$ cat src/rtl/exu_pkg.sv
// Shared opcode encodings, FSM state type and op classification for the
// multi-cycle execute unit.
package exu_pkg;

  localparam logic [3:0] OP_ADD  = 4'b0001;
  localparam logic [3:0] OP_SUB  = 4'b0010;
  localparam logic [3:0] OP_XOR  = 4'b0011;
  localparam logic [3:0] OP_OR   = 4'b0100;
  localparam logic [3:0] OP_AND  = 4'b0101;
  localparam logic [3:0] OP_SRL  = 4'b0110;
  localparam logic [3:0] OP_SLL  = 4'b0111;
  localparam logic [3:0] OP_SRA  = 4'b1000;
  localparam logic [3:0] OP_SLT  = 4'b1001;
  localparam logic [3:0] OP_SLTU = 4'b1010;
  localparam logic [3:0] OP_MUL  = 4'b1011;
  localparam logic [3:0] OP_DIVU = 4'b1100;
  localparam logic [3:0] OP_REMU = 4'b1101;

  typedef enum logic [1:0] {
    ST_IDLE = 2'd0,
    ST_BUSY = 2'd1,
    ST_DONE = 2'd2
  } state_e;

  function automatic logic is_iterative(input logic [3:0] op);
    return (op == OP_MUL) || (op == OP_DIVU) || (op == OP_REMU);
  endfunction

endpackage

$ cat src/rtl/exu_muldiv.sv
// Iterative engine: radix-2 shift-add multiply and restoring unsigned divide,
// one bit per cycle for XLEN cycles; done is raised on the final iteration.
module exu_muldiv
  import exu_pkg::*;
#(
  parameter int XLEN = 32
) (
  input  logic            clk,
  input  logic            rst,
  input  logic            flush,
  input  logic            start,
  input  logic [3:0]      op,
  input  logic [XLEN-1:0] a,
  input  logic [XLEN-1:0] b,
  output logic            done,
  output logic [XLEN-1:0] result
);

  localparam int CW = $clog2(XLEN);

  logic            run_q, run_d;
  logic            is_div_q, is_div_d;
  logic            is_rem_q, is_rem_d;
  logic [CW-1:0]   cnt_q, cnt_d;
  // acc: partial product (mul) or partial remainder (div)
  // opa: shifted multiplicand (mul) or dividend/quotient shifter (div)
  // opb: multiplier bits (mul) or divisor (div)
  logic [XLEN-1:0] acc_q, acc_d;
  logic [XLEN-1:0] opa_q, opa_d;
  logic [XLEN-1:0] opb_q, opb_d;

  logic [XLEN-1:0] step_acc, step_opa, step_opb;
  logic [XLEN:0]   rem_sh, rem_diff;
  logic            last;

  always_comb begin
    rem_sh   = {acc_q, opa_q[XLEN-1]};
    rem_diff = rem_sh - {1'b0, opb_q};
    if (is_div_q) begin
      // A clear borrow bit means the shifted remainder covers the divisor.
      if (!rem_diff[XLEN]) begin
        step_acc = rem_diff[XLEN-1:0];
        step_opa = {opa_q[XLEN-2:0], 1'b1};
      end else begin
        step_acc = rem_sh[XLEN-1:0];
        step_opa = {opa_q[XLEN-2:0], 1'b0};
      end
      step_opb = opb_q;
    end else begin
      step_acc = acc_q + (opb_q[0] ? opa_q : '0);
      step_opa = opa_q << 1;
      step_opb = opb_q >> 1;
    end
  end

  assign last   = run_q && (cnt_q == CW'(XLEN - 1));
  assign done   = last && !flush;
  assign result = (is_div_q && !is_rem_q) ? step_opa : step_acc;

  always_comb begin
    run_d    = run_q;
    is_div_d = is_div_q;
    is_rem_d = is_rem_q;
    cnt_d    = cnt_q;
    acc_d    = acc_q;
    opa_d    = opa_q;
    opb_d    = opb_q;
    if (flush) begin
      run_d = 1'b0;
      cnt_d = '0;
    end else if (start) begin
      run_d    = 1'b1;
      is_div_d = (op == OP_DIVU) || (op == OP_REMU);
      is_rem_d = (op == OP_REMU);
      cnt_d    = '0;
      acc_d    = '0;
      opa_d    = a;
      opb_d    = b;
    end else if (run_q) begin
      acc_d = step_acc;
      opa_d = step_opa;
      opb_d = step_opb;
      cnt_d = cnt_q + CW'(1);
      if (last) run_d = 1'b0;
    end
  end

  always_ff @(posedge clk or negedge rst) begin
    if (!rst) begin
      run_q    <= 1'b0;
      is_div_q <= 1'b0;
      is_rem_q <= 1'b0;
      cnt_q    <= '0;
      acc_q    <= '0;
      opa_q    <= '0;
      opb_q    <= '0;
    end else begin
      run_q    <= run_d;
      is_div_q <= is_div_d;
      is_rem_q <= is_rem_d;
      cnt_q    <= cnt_d;
      acc_q    <= acc_d;
      opa_q    <= opa_d;
      opb_q    <= opb_d;
    end
  end

endmodule

$ cat src/rtl/exu_mc.sv
// Multi-cycle execute unit: handshake FSM, single-cycle ALU datapath and the
// registered result; mul/divu/remu are delegated to exu_muldiv.
module exu_mc
  import exu_pkg::*;
#(
  parameter  int XLEN = 32,
  localparam int SHW  = $clog2(XLEN)
) (
  input  logic            clk,
  input  logic            rst,
  input  logic            flush,
  input  logic            in_valid,
  output logic            in_ready,
  input  logic [3:0]      alu_op,
  input  logic [XLEN-1:0] rs1_data,
  input  logic [XLEN-1:0] rs2_data,
  output logic            out_valid,
  input  logic            out_ready,
  output logic [XLEN-1:0] alu_out,
  output logic            busy
);

  state_e          state_q, state_d;
  logic [XLEN-1:0] alu_out_q, alu_out_d;

  logic                   accept;
  logic                   div_zero;
  logic                   iter_start;
  logic [SHW-1:0]         shamt;
  logic signed [XLEN-1:0] rs1_s, rs2_s;
  logic [XLEN-1:0]        sc_result;
  logic                   md_done;
  logic [XLEN-1:0]        md_result;

  assign accept     = in_valid && in_ready;
  // Division by zero resolves immediately, so it skips the iterative engine.
  assign div_zero   = ((alu_op == OP_DIVU) || (alu_op == OP_REMU)) && (rs2_data == '0);
  assign iter_start = is_iterative(alu_op) && !div_zero;
  assign shamt      = rs2_data[SHW-1:0];
  assign rs1_s      = rs1_data;
  assign rs2_s      = rs2_data;

  always_comb begin
    sc_result = '0;
    case (alu_op)
      OP_ADD:  sc_result = rs1_data + rs2_data;
      OP_SUB:  sc_result = rs1_data - rs2_data;
      OP_XOR:  sc_result = rs1_data ^ rs2_data;
      OP_OR:   sc_result = rs1_data | rs2_data;
      OP_AND:  sc_result = rs1_data & rs2_data;
      OP_SRL:  sc_result = rs1_data >> shamt;
      OP_SLL:  sc_result = rs1_data << shamt;
      OP_SRA:  sc_result = $unsigned(rs1_s >>> shamt);
      OP_SLT:  sc_result = {{(XLEN-1){1'b0}}, (rs1_s < rs2_s)};
      OP_SLTU: sc_result = {{(XLEN-1){1'b0}}, (rs1_data < rs2_data)};
      OP_DIVU: sc_result = '1;
      OP_REMU: sc_result = rs1_data;
      default: sc_result = '0;
    endcase
  end

  exu_muldiv #(
    .XLEN(XLEN)
  ) u_muldiv (
    .clk   (clk),
    .rst   (rst),
    .flush (flush),
    .start (accept && iter_start),
    .op    (alu_op),
    .a     (rs1_data),
    .b     (rs2_data),
    .done  (md_done),
    .result(md_result)
  );

  always_comb begin
    state_d = state_q;
    if (flush) begin
      state_d = ST_IDLE;
    end else begin
      case (state_q)
        ST_IDLE: if (accept) state_d = iter_start ? ST_BUSY : ST_DONE;
        ST_BUSY: if (md_done) state_d = ST_DONE;
        ST_DONE: begin
          if (accept)         state_d = iter_start ? ST_BUSY : ST_DONE;
          else if (out_ready) state_d = ST_IDLE;
        end
        default: state_d = ST_IDLE;
      endcase
    end
  end

  always_comb begin
    in_ready  = !flush && ((state_q == ST_IDLE) || ((state_q == ST_DONE) && out_ready));
    out_valid = (state_q == ST_DONE);
    busy      = (state_q == ST_BUSY);
  end

  always_comb begin
    alu_out_d = alu_out_q;
    if (accept && !iter_start) alu_out_d = sc_result;
    else if (md_done)          alu_out_d = md_result;
  end

  always_ff @(posedge clk or negedge rst) begin
    if (!rst) begin
      state_q   <= ST_IDLE;
      alu_out_q <= '0;
    end else begin
      state_q   <= state_d;
      alu_out_q <= alu_out_d;
    end
  end

  assign alu_out = alu_out_q;

endmodule

$ cat config.mk
export PLATFORM = asap7
export DESIGN_NAME = exu_mc
export DESIGN_NICKNAME = d
export VERILOG_FILES = /design/src/rtl/exu_pkg.sv /design/src/rtl/exu_muldiv.sv /design/src/rtl/exu_mc.sv
export SDC_FILE = /design/constraint.sdc
export NUM_CORES = 1
export LEC_CHECK = 0
export BUFFER_PORTS_ARGS = -buffer_cell BUFx2_ASAP7_75t_R
export CAP_MARGIN = 30
export CORE_UTILIZATION = 45
export CORNER = WC
export CTS_CLUSTER_DIAMETER = 50
export DETAILED_ROUTE_END_ITERATION = 10
export GPL_TIMING_DRIVEN = 0
export PLACE_DENSITY = 0.65
export SETUP_SLACK_MARGIN = 10.0
export SYNTH_ARGS = -nofsm -noshare
export SYNTH_HDL_FRONTEND = slang
export SYNTH_SLANG_ARGS = --single-unit
$ cat constraint.sdc
# times in ps, capacitances in fF
create_clock -name clk -period 990 [get_ports clk]
set_input_delay 198 -clock clk [delete_from_list [all_inputs] [get_ports clk]]
set_output_delay 198 -clock clk [all_outputs]
set_load 1 [all_outputs]
==> metrics.md, run 1 <==
| Metric | Value |
|---|---|
| Outcome | finished clean |
| Boundary Pins | 108 |
| Worst setup SP type | input port |
| Cell variety after synth | 47 |
| Drt initial violations | 959 |
| Worst path required time | 1083 ps |
| Setup WS pre-CTS | -153 ps |
| Hold Crit Class | input port to asynchronous set/reset pin |
| Pwr dens | 4370 nW/µm² |
| Worst skew pair latency | 118 ps |
| Worst R2R Start | u_muldiv.opb_q[0] |
| Max Freq | 1.03 GHz |
| Fin worst setup slack | 19.1 ps |
| FF-to-FF End | alu_out[26] |
| DR WL M4 | 1790 µm |
| Fraction of layout cells with a size suffix above 1 | 43.3% |
| Post-Syn Instances | 2,861 |
| Largest net degree at the start of global routing | 55 |
| DIE AREA | 845 µm² |
| Clock slew at reported path FFs | 21 ps |
| Final core occ | 49.3% |
| Yosys warnings | 1 |
| PnR Total Power | 1.56 mW |
| Maximum fanout along the worst path | 19 |
| Period utilisation layout | 98.1% |
| Diode count | 0 |
| H-tree depth | 4 |
| Seq/Total Area, Yosys | 15.9% |
| DR vias | 31.5k |
| Simple-gate share of the synthesized area | 23.4% |
| Max IR drop VDD | 0.00252 V |
| TritonCTS Buffers | 17 |
| CP endpoint | alu_out[20] |
| Critical Path AT | 1064 ps |
| Final hold viol count | 0 |
| Die X | 29.1 µm |
| Largest family of logic cells by synthesized area | compound AO/OA/AOI/OAI gates |
| Crit path from | rs2_data[0] |
| RSZ-0062 raised after global routing | false |
| Nets | 3,161 |
| Vias in the first global route | 27.0k |
| Global router's overall resource usage | 17.1% |
| Adder-Cell Fraction of Synth Area | 4.35% |
| Cell count of the worst reg-to-reg path | 18 |
| Drt wl/cell | 3.70 µm |
| Clk_skew | 12.6 ps |
| Wl on M2 | 3690 µm |
| Slew Limit Fails | 0 |
| LEAKAGE | 3900 nW |
| # hold bufs at CTS | 0 |
| CTS tree | done |
| M3 WL post-DR | 6080 µm |
| Clock root buffer | BUFx8 |
| R2r setup slk | 33 ps |
| Die Ht | 29.1 µm |
| Final HPWL DP | 10,300 µm |
| Max-cap violations | 0 |
| Least-Margin Pin Slew | 168 ps |
| Pre-Repair DR Iteration Count | 5 |
| Main synth FF type | DFFASRHQNx1 |
| Critical path class | input port to register |
| Final ANT Viol Nets | 0 |
| GRT overflow | 0 |
| Clk sinks | 138 |
| Min cycle time layout | 971 ps |
| Core area | 722 µm² |
| Final Wtd Congestion | 0.731 |
| Cell Area, Synth | 330 µm² |
| Final wirelength | 12,400 µm |
| Fill cells | 3,943 |
| Setup TNS | 0 ps |
| #FFs+latches synth | 138 |
| Rows | 99 |
| Crit end category | register |
| Global-route wire length before repair | 17,200 µm |
| Compound-Gate Fraction of Synth Area | 38.0% |
| Slew margin rel. | 47.6% |
| Post-synthesis async set-or-reset flop share | 100% |
| Longest Clk Path Bufs | 2 |
| IO buf count | 69 |
| DRC viols | 0 |
| Initial Utilization | 45.7% |
| Post-Syn Area per Cell | 0.115 µm² |
| Post-synthesis xor/xnor area fraction | 9.78% |
| Vias/cell | 9.43 |
| Area delta synth->final | 7.94% |
| Setup violations, final | 0 |
==> placed cells by master, fill, tap and decap left out, types with 6 or more instances in the layout <==
master	count
AND2x2	250
OR5x1	8
AO221x1	71
OA222x2	17
OR2x2	87
NOR2x1	149
OAI22x1	31
BUFx16f	17
AOI221x1	7
OR3x1	74
TIEHIx1	138
MAJx2	103
AOI21x1	109
OAI21x1	60
AND4x1	25
AO22x1	35
AO21x1	360
AND5x1	12
NAND2x1	130
BUFx3	15
BUFx6f	7
BUFx2	300
OA21x2	115
XNOR2x2	153
OA31x2	6
AO31x2	12
AOI22x1	6
AOI211x1	18
DFFASRHQNx1	138
XOR2x2	48
INVx1	203
AND3x1	86
AO32x1	56
AO211x2	7
OA211x2	158
OA22x2	17
OR4x1	31
==> synth_stat cells, drive strengths merged, types with 3 or more instances <==
cell type,instances,area [µm²]
OR5,8,0.933
INV,204,8.92
DFFASRHQN,138,52.3
OA211,158,18.4
OA222,17,2.97
AO221,71,10.4
AOI211,18,3.15
AND3,86,7.52
AOI221,7,1.43
AND5,12,1.40
AO31,12,2.80
OA22,17,2.48
MAJ,103,13.5
AO222,3,0.525
BUF,256,19.4
OAI22,31,4.52
OA31,6,1.31
AO211,7,1.63
XNOR2,153,24.5
OAI21,60,7.00
AND4,25,2.55
AOI21,109,12.7
NOR2,150,13.2
OR2,87,7.61
AO22,35,4.59
AO32,56,6.53
OA21,115,11.7
OA33,4,0.583
OR4,31,3.16
AND2,251,22.0
NAND2,132,11.7
OR3,74,6.47
FA,4,0.816
AO21,361,31.6
AOI22,6,0.875
XOR2,48,7.70
==> cell families (layout without fill, tap and decap cells) <==
group                    count (synthesis)  in the layout
flip-flops                             138            138
XOR/XNOR                               201            201
AND/OR/NAND/NOR                        860            860
adder cells (fa/ha/maj)                107            107
buffers and inverters                  460            559
AO/OA/AOI/OAI                         1094           1094
other                                    1            138
==> flip-flops by register name, summed over array words and instances (netlist names) <==
register / cells
alu_out: 32
state_q: 2
u_muldiv.acc_q: 32
u_muldiv.cnt_q: 5
u_muldiv.is_div_q: 1
u_muldiv.is_rem_q: 1
u_muldiv.opa_q: 32
u_muldiv.opb_q: 32
u_muldiv.run_q: 1
==> report_power, final <==
part,switching [mW],internal [mW]
clock network,0.0651,0.101
logic,0.555,0.578
registers,0.0617,0.190
total,0.682,0.869
==> layout make-up <==
type / count / area, µm² / area share, %
Buffer: 251 / 19.2 / 5.41
Clock buffer: 21 / 5.73 / 1.61
Clock inverter: 11 / 1.28 / 0.360
Multi-Input combinational cell: 2262 / 249 / 70.0
Timing Repair Buffer: 72 / 6.05 / 1.70
Sequential cell: 138 / 52.3 / 14.7
Inverter: 204 / 8.94 / 2.51
Tie cell: 138 / 6.04 / 1.70
Tap cell: 248 / 7.23 / 2.03
==> layer usage <==
metal | vias up | part of all wire, % | track usage [%]
M7 | - | 0.21 | 0.320
M6 | 4 | 0.26 | 0.0148
M5 | 24 | 6.0 | 6.40
M4 | 518 | 14 | 4.17
M3 | 3250 | 49 | 36.0
M2 | 17200 | 30 | 36.4
M1 | 10600 | - | -
==> stage by stage <==
step | std cells | cell area, µm² | hold WS [ps]
5_1_grt | 3345 | 356 | 84.7
2_1_floorplan | 2998 | 336 | 95.8
3_3_place_gp | 3315 | 348 | 102
6_report | 3345 | 356 | 85.0
3_5_place_dp | 3317 | 349 | 104
4_1_cts | 3345 | 356 | 85.4
==> worst min path at each step <==
stage	from	to	slack, ps	depth (start not counted)
floorplan	u_muldiv.opa_q[22]	u_muldiv.opa_q[23]	96	1
global placement	u_muldiv.cnt_q[4]	u_muldiv.cnt_q[4]	102	2
detailed placement	u_muldiv.cnt_q[4]	u_muldiv.cnt_q[4]	104	2
CTS	rst	u_muldiv.cnt_q[2]	85	1
global route	rst	u_muldiv.cnt_q[2]	85	1
finish	rst	state_q[1]	85	1
==> timing repair <==
item / 4_1_cts / 5_1_grt
pin swaps: 1 / 0
setup buffers: 1 / 0
endpoints found under the setup margin: 24 / 7
cloned: 0 / 0
gates resized for setup: 6 / 4
==> critical path: stages <==
cell	delay, ps
BUFx2	29
BUFx3	54
BUFx3	59
BUFx2	62
AND2x2	58
FAx1	56
INVx1	30
MAJx2	48
OA211x2	56
AO211x2	47
AO221x1	68
AO21x1	59
AO21x1	40
AO221x1	43
OA21x2	28
OA21x2	38
AO221x1	47
AO21x1	34
Power figures use the tool's default switching activity.
==> run 2: changes to the inputs <==
CORE_MARGIN = 1   (was default)
PLACE_DENSITY = 0.62   (was 0.65)
clock period = 950 ps   (was 990 ps; I/O delays follow)
==> metrics.md, run 2 (same netlist as run 1, synthesis figures left out) <==
| Metric | Value |
|---|---|
| Final ANT Viol Nets | 0 |
| Maximum fanout along the worst path | 19 |
| DIE AREA | 845 µm² |
| Pre-Repair DR Iteration Count | 4 |
| Boundary Pins | 108 |
| Clk_skew | 13.1 ps |
| Final core occ | 49.7% |
| Die X | 29.1 µm |
| Fin worst setup slack | 24.3 ps |
| Pwr dens | 4610 nW/µm² |
| Slew Limit Fails | 0 |
| Global router's overall resource usage | 17.4% |
| Fraction of layout cells with a size suffix above 1 | 43.5% |
| Final wirelength | 12,700 µm |
| Worst skew pair latency | 118 ps |
| Worst setup SP type | input port |
| Min cycle time layout | 926 ps |
| Clock slew at reported path FFs | 20 ps |
| Fill cells | 3,981 |
| Clk sinks | 138 |
| Most frequent cells in the layout | AO21x1, BUFx2, AND2x2 |
| RSZ-0062 raised after global routing | false |
| Critical Path Max Stage Delay | 66 ps |
| Worst Hold Slack | 80.8 ps |
| Setup WS pre-CTS | -156 ps |
| Least-Margin Pin Slew | 168 ps |
| GRT overflow | 0 |
| DRC viols | 0 |
| LEAKAGE | 3950 nW |
| Final hold viol count | 0 |
| Most common cell after layout, fill and taps aside | AO21x1 |
| Core area | 722 µm² |
| Die Ht | 29.1 µm |
| Vias in the first global route | 26.7k |
| Critical Path AT | 1019 ps |
| Slew margin rel. | 47.5% |
| Drt wl/cell | 3.79 µm |
| TritonCTS Buffers | 17 |
| Max IR drop VDD | 0.00266 V |
| Global-route wire length before repair | 17,400 µm |
| Outcome | finished clean |
| CTS tree | done |
| Crit end category | register |
| Post-Layout Inst Area | 359 µm² |
| Setup violations, final | 0 |
| Max Freq | 1.08 GHz |
| Initial Utilization | 45.7% |
| Cell Chain, Critical Path | BUFx2 -> BUFx6f -> BUFx3 -> AND2x2 -> FAx1 -> INVx1 -> MAJx2 -> OA211x2 -> AO211x2 -> AO221x1 -> OA21x2 -> AO21x1 -> AOI21x1 -> OR2x2 -> AND4x1 -> AOI211x1 -> OR3x1 |
| Final Wtd Congestion | 0.739 |
| Drt initial violations | 948 |
| FF+latch area | 52.3 µm² |
| Period utilisation layout | 97.4% |
| Diode count | 0 |
| Crit-path slowest cell | AO221x1 |
| Area delta synth->final | 8.73% |
| Critical path class | input port to register |
| Area after DPL | 350 µm² |
| Area of the multi-input gates | 249 µm² |
| Vias/cell | 9.44 |
| Nets | 3,171 |
| Rows | 99 |
| H-tree depth | 4 |
| DR vias | 31.7k |
| Worst path required time | 1044 ps |
| IO buf count | 69 |
| Max-cap violations | 0 |
| Largest net degree at the start of global routing | 57 |
| Hold Crit Class | input port to asynchronous set/reset pin |
| Final HPWL DP | 10,600 µm |
| Clock root buffer | BUFx8 |
| Longest Clk Path Bufs | 2 |
| PnR Total Power | 1.65 mW |
run 2: changes by cell type in the layout (fill, tap and decap cells not counted), sizes merged:
cell / previous run / this run
BUF: 344 / 352
CKINVDC: 1 / 5
INV: 214 / 212
run 2: stage by stage:
stage                     cells  setup TNS (ps)
after floorplan            2998               0
after global placement     3315           -1941
after CTS                  3354               0
after detailed placement   3317           -2066
final                      3355               0
after global routing       3355               0
run 2: routing by layer:
metal  vias up  wire, µm  track usage (%)  share of wire [%]
M7           -         0                0                  0
M3        3262      6320             37.0                 50
M5          21       748             6.56                5.9
M4         481      1730             4.02                 14
M6           0        20                0               0.16
M1       10600         -                -                  -
M2       17300      3900             37.1                 31
run 2: final cells by class:
type	instances	area share, %
multi-input cells	2262	69.5
clock buffers	19	1.59
well taps	248	2.02
tie cells	138	1.68
repair buffers	83	1.96
inverters	204	2.50
plain buffers	250	5.47
clock inverters	13	0.704
flip-flops and latches	138	14.6
run 2: worst paths after layout:
check                                         from                  to  slack, ps  cells after the start
max in group asynchronous                      rst   u_muldiv.opa_q[1]        628                      3
worst min register to register  u_muldiv.opa_q[22]  u_muldiv.opa_q[23]         99                      1
worst min-delay path                           rst  u_muldiv.acc_q[25]         81                      1
min in group clk                u_muldiv.opa_q[22]  u_muldiv.opa_q[23]         99                      1
worst max-delay path                   rs2_data[0]         alu_out[30]         24                     17
worst max register to register   u_muldiv.opb_q[0]  u_muldiv.acc_q[17]         34                     18
run 2: timing repair:
| action | in CTS | in global routing |
|---|---|---|
| hold buffers | 0 | 0 |
| setup buffers | 9 | 2 |
| setup endpoints to repair | 50 | 22 |
| resized for setup | 10 | 5 |
| pin swaps | 12 | 9 |
| cloned | 0 | 1 |
run 2: power by group:
group / total, mW / switching (mW) / internal (mW)
Combinational: 1.21 / 0.588 / 0.615
Sequential: 0.263 / 0.0641 / 0.198
Clock: 0.183 / 0.0749 / 0.108
Total: 1.65 / 0.727 / 0.921
run 2: critical path, delay by kind of cell:
family	cells	cell delay, ps
AOI/OAI and AO/OA	7	321
buffers and inverters	4	193
adders and majority gates	2	100
and+or+nand+nor	4	188
==> run 3: changes to the inputs <==
PLACE_DENSITY = default   (was 0.62)
PLACE_DENSITY_LB_ADDON = 0.25   (was default)
SYNTH_HIERARCHICAL = 1   (was default)
SYNTH_MINIMUM_KEEP_SIZE = 0   (was default)
==> metrics.md, run 3 <==
| Metric | Value |
|---|---|
| Outcome | finished clean |
| Largest family of logic cells by synthesized area | compound AO/OA/AOI/OAI gates |
| Vias in the first global route | 29.7k |
| Post-Syn Area per Cell | 0.116 µm² |
| Post-Syn Instances | 3,229 |
| LEAKAGE | 4720 nW |
| Final hold viol count | 0 |
| Combinational power share | 77.0% |
| Nets | 3,612 |
| Maximum fanout along the worst path | 7 |
| Slew Limit Fails | 0 |
| Slew margin rel. | 21.8% |
| Hold Crit Class | input port to asynchronous set/reset pin |
| Setup WS pre-CTS | -130 ps |
| Final core occ | 49.8% |
| Clk sinks | 138 |
| Sequential share of power | 12.4% |
| Switch share | 45.1% |
| Fill cells | 4,658 |
| Cell variety after synth | 57 |
| Adder-Cell Fraction of Synth Area | 3.81% |
| Switching pwr | 0.778 mW |
| Vias/cell | 9.65 |
| Boundary Pins | 108 |
| CTS tree | done |
| H-tree depth | 4 |
| #FFs+latches synth | 138 |
| RSZ-0062 raised after global routing | true |
| Fin worst setup slack | 4.59 ps |
| Clk_skew | 9.42 ps |
| Main synth FF type | DFFASRHQNx1 |
| Global router's overall resource usage | 17.8% |
| Final HPWL DP | 12,000 µm |
| Diode count | 0 |
| Simple-gate share of the synthesized area | 25.9% |
| Final Wtd Congestion | 0.732 |
| DR vias | 36.8k |
| Most frequent cells in the layout | BUFx2, AO21x1, AND2x2, OA211x2, NAND2x1 |
| Longest Clk Path Bufs | 2 |
| Pre-Repair DR Iteration Count | 6 |
| Clock root buffer | BUFx8 |
| Worst skew pair latency | 122 ps |
| TritonCTS Buffers | 17 |
| Rows | 106 |
| Crit end category | register |
| Die Ht | 30.9 µm |
| Setup violations, final | 0 |
| Initial Utilization | 45.4% |
| Worst Hold Slack | 67.1 ps |
| Max IR drop VDD | 0.00227 V |
| Min cycle time layout | 945 ps |
| Area delta synth->final | 9.56% |
| Max-cap violations | 0 |
| Compound-Gate Fraction of Synth Area | 37.4% |
| Seq/Total Area, Yosys | 14.0% |
| Least-Margin Pin Slew | 250 ps |
| Max Freq | 1.06 GHz |
| Top cell type's share of synthesized area | 14.0% |
| Worst setup SP type | register |
| FF+latch area | 52.3 µm² |
| Drt initial violations | 1,209 |
| Post-synthesis async set-or-reset flop share | 100% |
| Top post-synthesis cells by area | DFFASRHQNx1, OA211x2, XNOR2x2 |
| Core area | 825 µm² |
| Global-route wire length before repair | 20,200 µm |
| Clock slew at reported path FFs | 21 ps |
| Final ANT Viol Nets | 0 |
| Period utilisation layout | 99.5% |
| IO buf count | 107 |
| Worst path required time | 1060 ps |
| Most common cell after layout, fill and taps aside | BUFx2 |
| Yosys warnings | 33 |
| Pwr dens | 4200 nW/µm² |
| Drt wl/cell | 3.89 µm |
| DIE AREA | 952 µm² |
| Largest net degree at the start of global routing | 53 |
| Cell taking the most area after synthesis | DFFASRHQNx1 |
| Fraction of layout cells with a size suffix above 1 | 45.8% |
| Critical Path AT | 1055 ps |
| Critical path class | register to register |
| GRT overflow | 0 |
| Clock share of power | 10.6% |
| Internal Power | 0.942 mW |
| Cell with the most instances after synthesis | AO21x1 |
| # hold bufs at CTS | 0 |
| DRC viols | 0 |
| Post-synthesis xor/xnor area fraction | 9.65% |
| Die X | 30.9 µm |
| Cell Area, Synth | 375 µm² |
| Area of the multi-input gates | 289 µm² |
| Top post-synthesis cells by count | AO21x1, BUFx2, AND2x2 |
| Final wirelength | 14,800 µm |
## run 3: worst paths after layout
| kind | start | to | slack [ps] | cells after the start |
|---|---|---|---|---|
| min reg2reg | alu_out[0] | alu_out[0] | 84 | 1 |
| max | u_muldiv/opb_q[0] | alu_out[26] | 5 | 19 |
| max reg2reg | u_muldiv/opb_q[0] | alu_out[26] | 5 | 19 |
| max in group asynchronous | rst | u_muldiv/opa_q[26] | 696 | 3 |
| min in group clk | alu_out[0] | alu_out[0] | 84 | 1 |
| min | rst | u_muldiv/opb_q[8] | 67 | 1 |
## run 3: what timing repair did
action | CTS | global route
setup buffers | 17 | 26
cloned | 0 | 2
pin swaps | 8 | 18
gates resized for setup | 15 | 8
setup endpoints to repair | 47 | 23
## run 3: critical path, stage by stage, from the launching register on
cell and delay [ps]:
DFFASRHQNx1 106, BUFx3 41, BUFx6f 29, BUFx16f 32, OR2x2 39, FAx1 53, INVx1 47, AO21x1 40
AO221x1 54, AO32x1 64, AO21x1 49, OA31x2 49, OA21x2 40, XNOR2x2 41, AND2x2 30, AO221x1 56
AO21x1 44, AND2x2 33, AO32x1 46, AO21x1 34
## run 3: kinds of logic after synthesis
| logic type | count (synthesis) |
|---|---|
| other cells | 2 |
| xor+xnor | 225 |
| simple gates | 1063 |
| buf+inv | 526 |
| compound gates | 1169 |
| flops | 138 |
| fa+ha+maj | 106 |
## run 3: metrics by stage
step                std cells  instance area [µm²]  setup TNS, ps  total power, mW
floorplan                3365                  382              0             1.28
global placement         3738                  397          -4496             1.48
detailed placement       3741                  398          -4686             1.49
CTS                      3787                  408              0             1.68
global route             3813                  411          -6.17             1.76
finish                   3813                  411              0             1.72
## run 3: routing by layer
layer	share of wire (%)	wire length [µm]	GRT usage [%]	vias to the layer above
M1	-	-	-	12200
M2	33	4830	40.8	20100
M4	19	2790	8.94	437
M3	45	6700	33.9	4045
M6	0.23	34	0.175	2
M7	0.034	5	0.0581	-
M5	3.1	464	3.49	37
## run 3: cell type report
class / instances / area share (%)
clock buffer: 17 / 1.29
sequential: 138 / 12.7
timing repair buffer: 154 / 3.02
tap: 266 / 1.89
buffer: 304 / 6.10
tie: 138 / 1.47
inverter: 217 / 2.39
clock inverter: 15 / 0.824
multi-input combinational: 2564 / 70.3
## run 3: power groups by stage
stage	registers, mW	logic, mW	clock network [mW]
floorplan	0.206	1.07	0
finish	0.213	1.33	0.183
global route	0.215	1.36	0.190
CTS	0.213	1.29	0.183
detailed placement	0.215	1.27	0
global placement	0.216	1.27	0
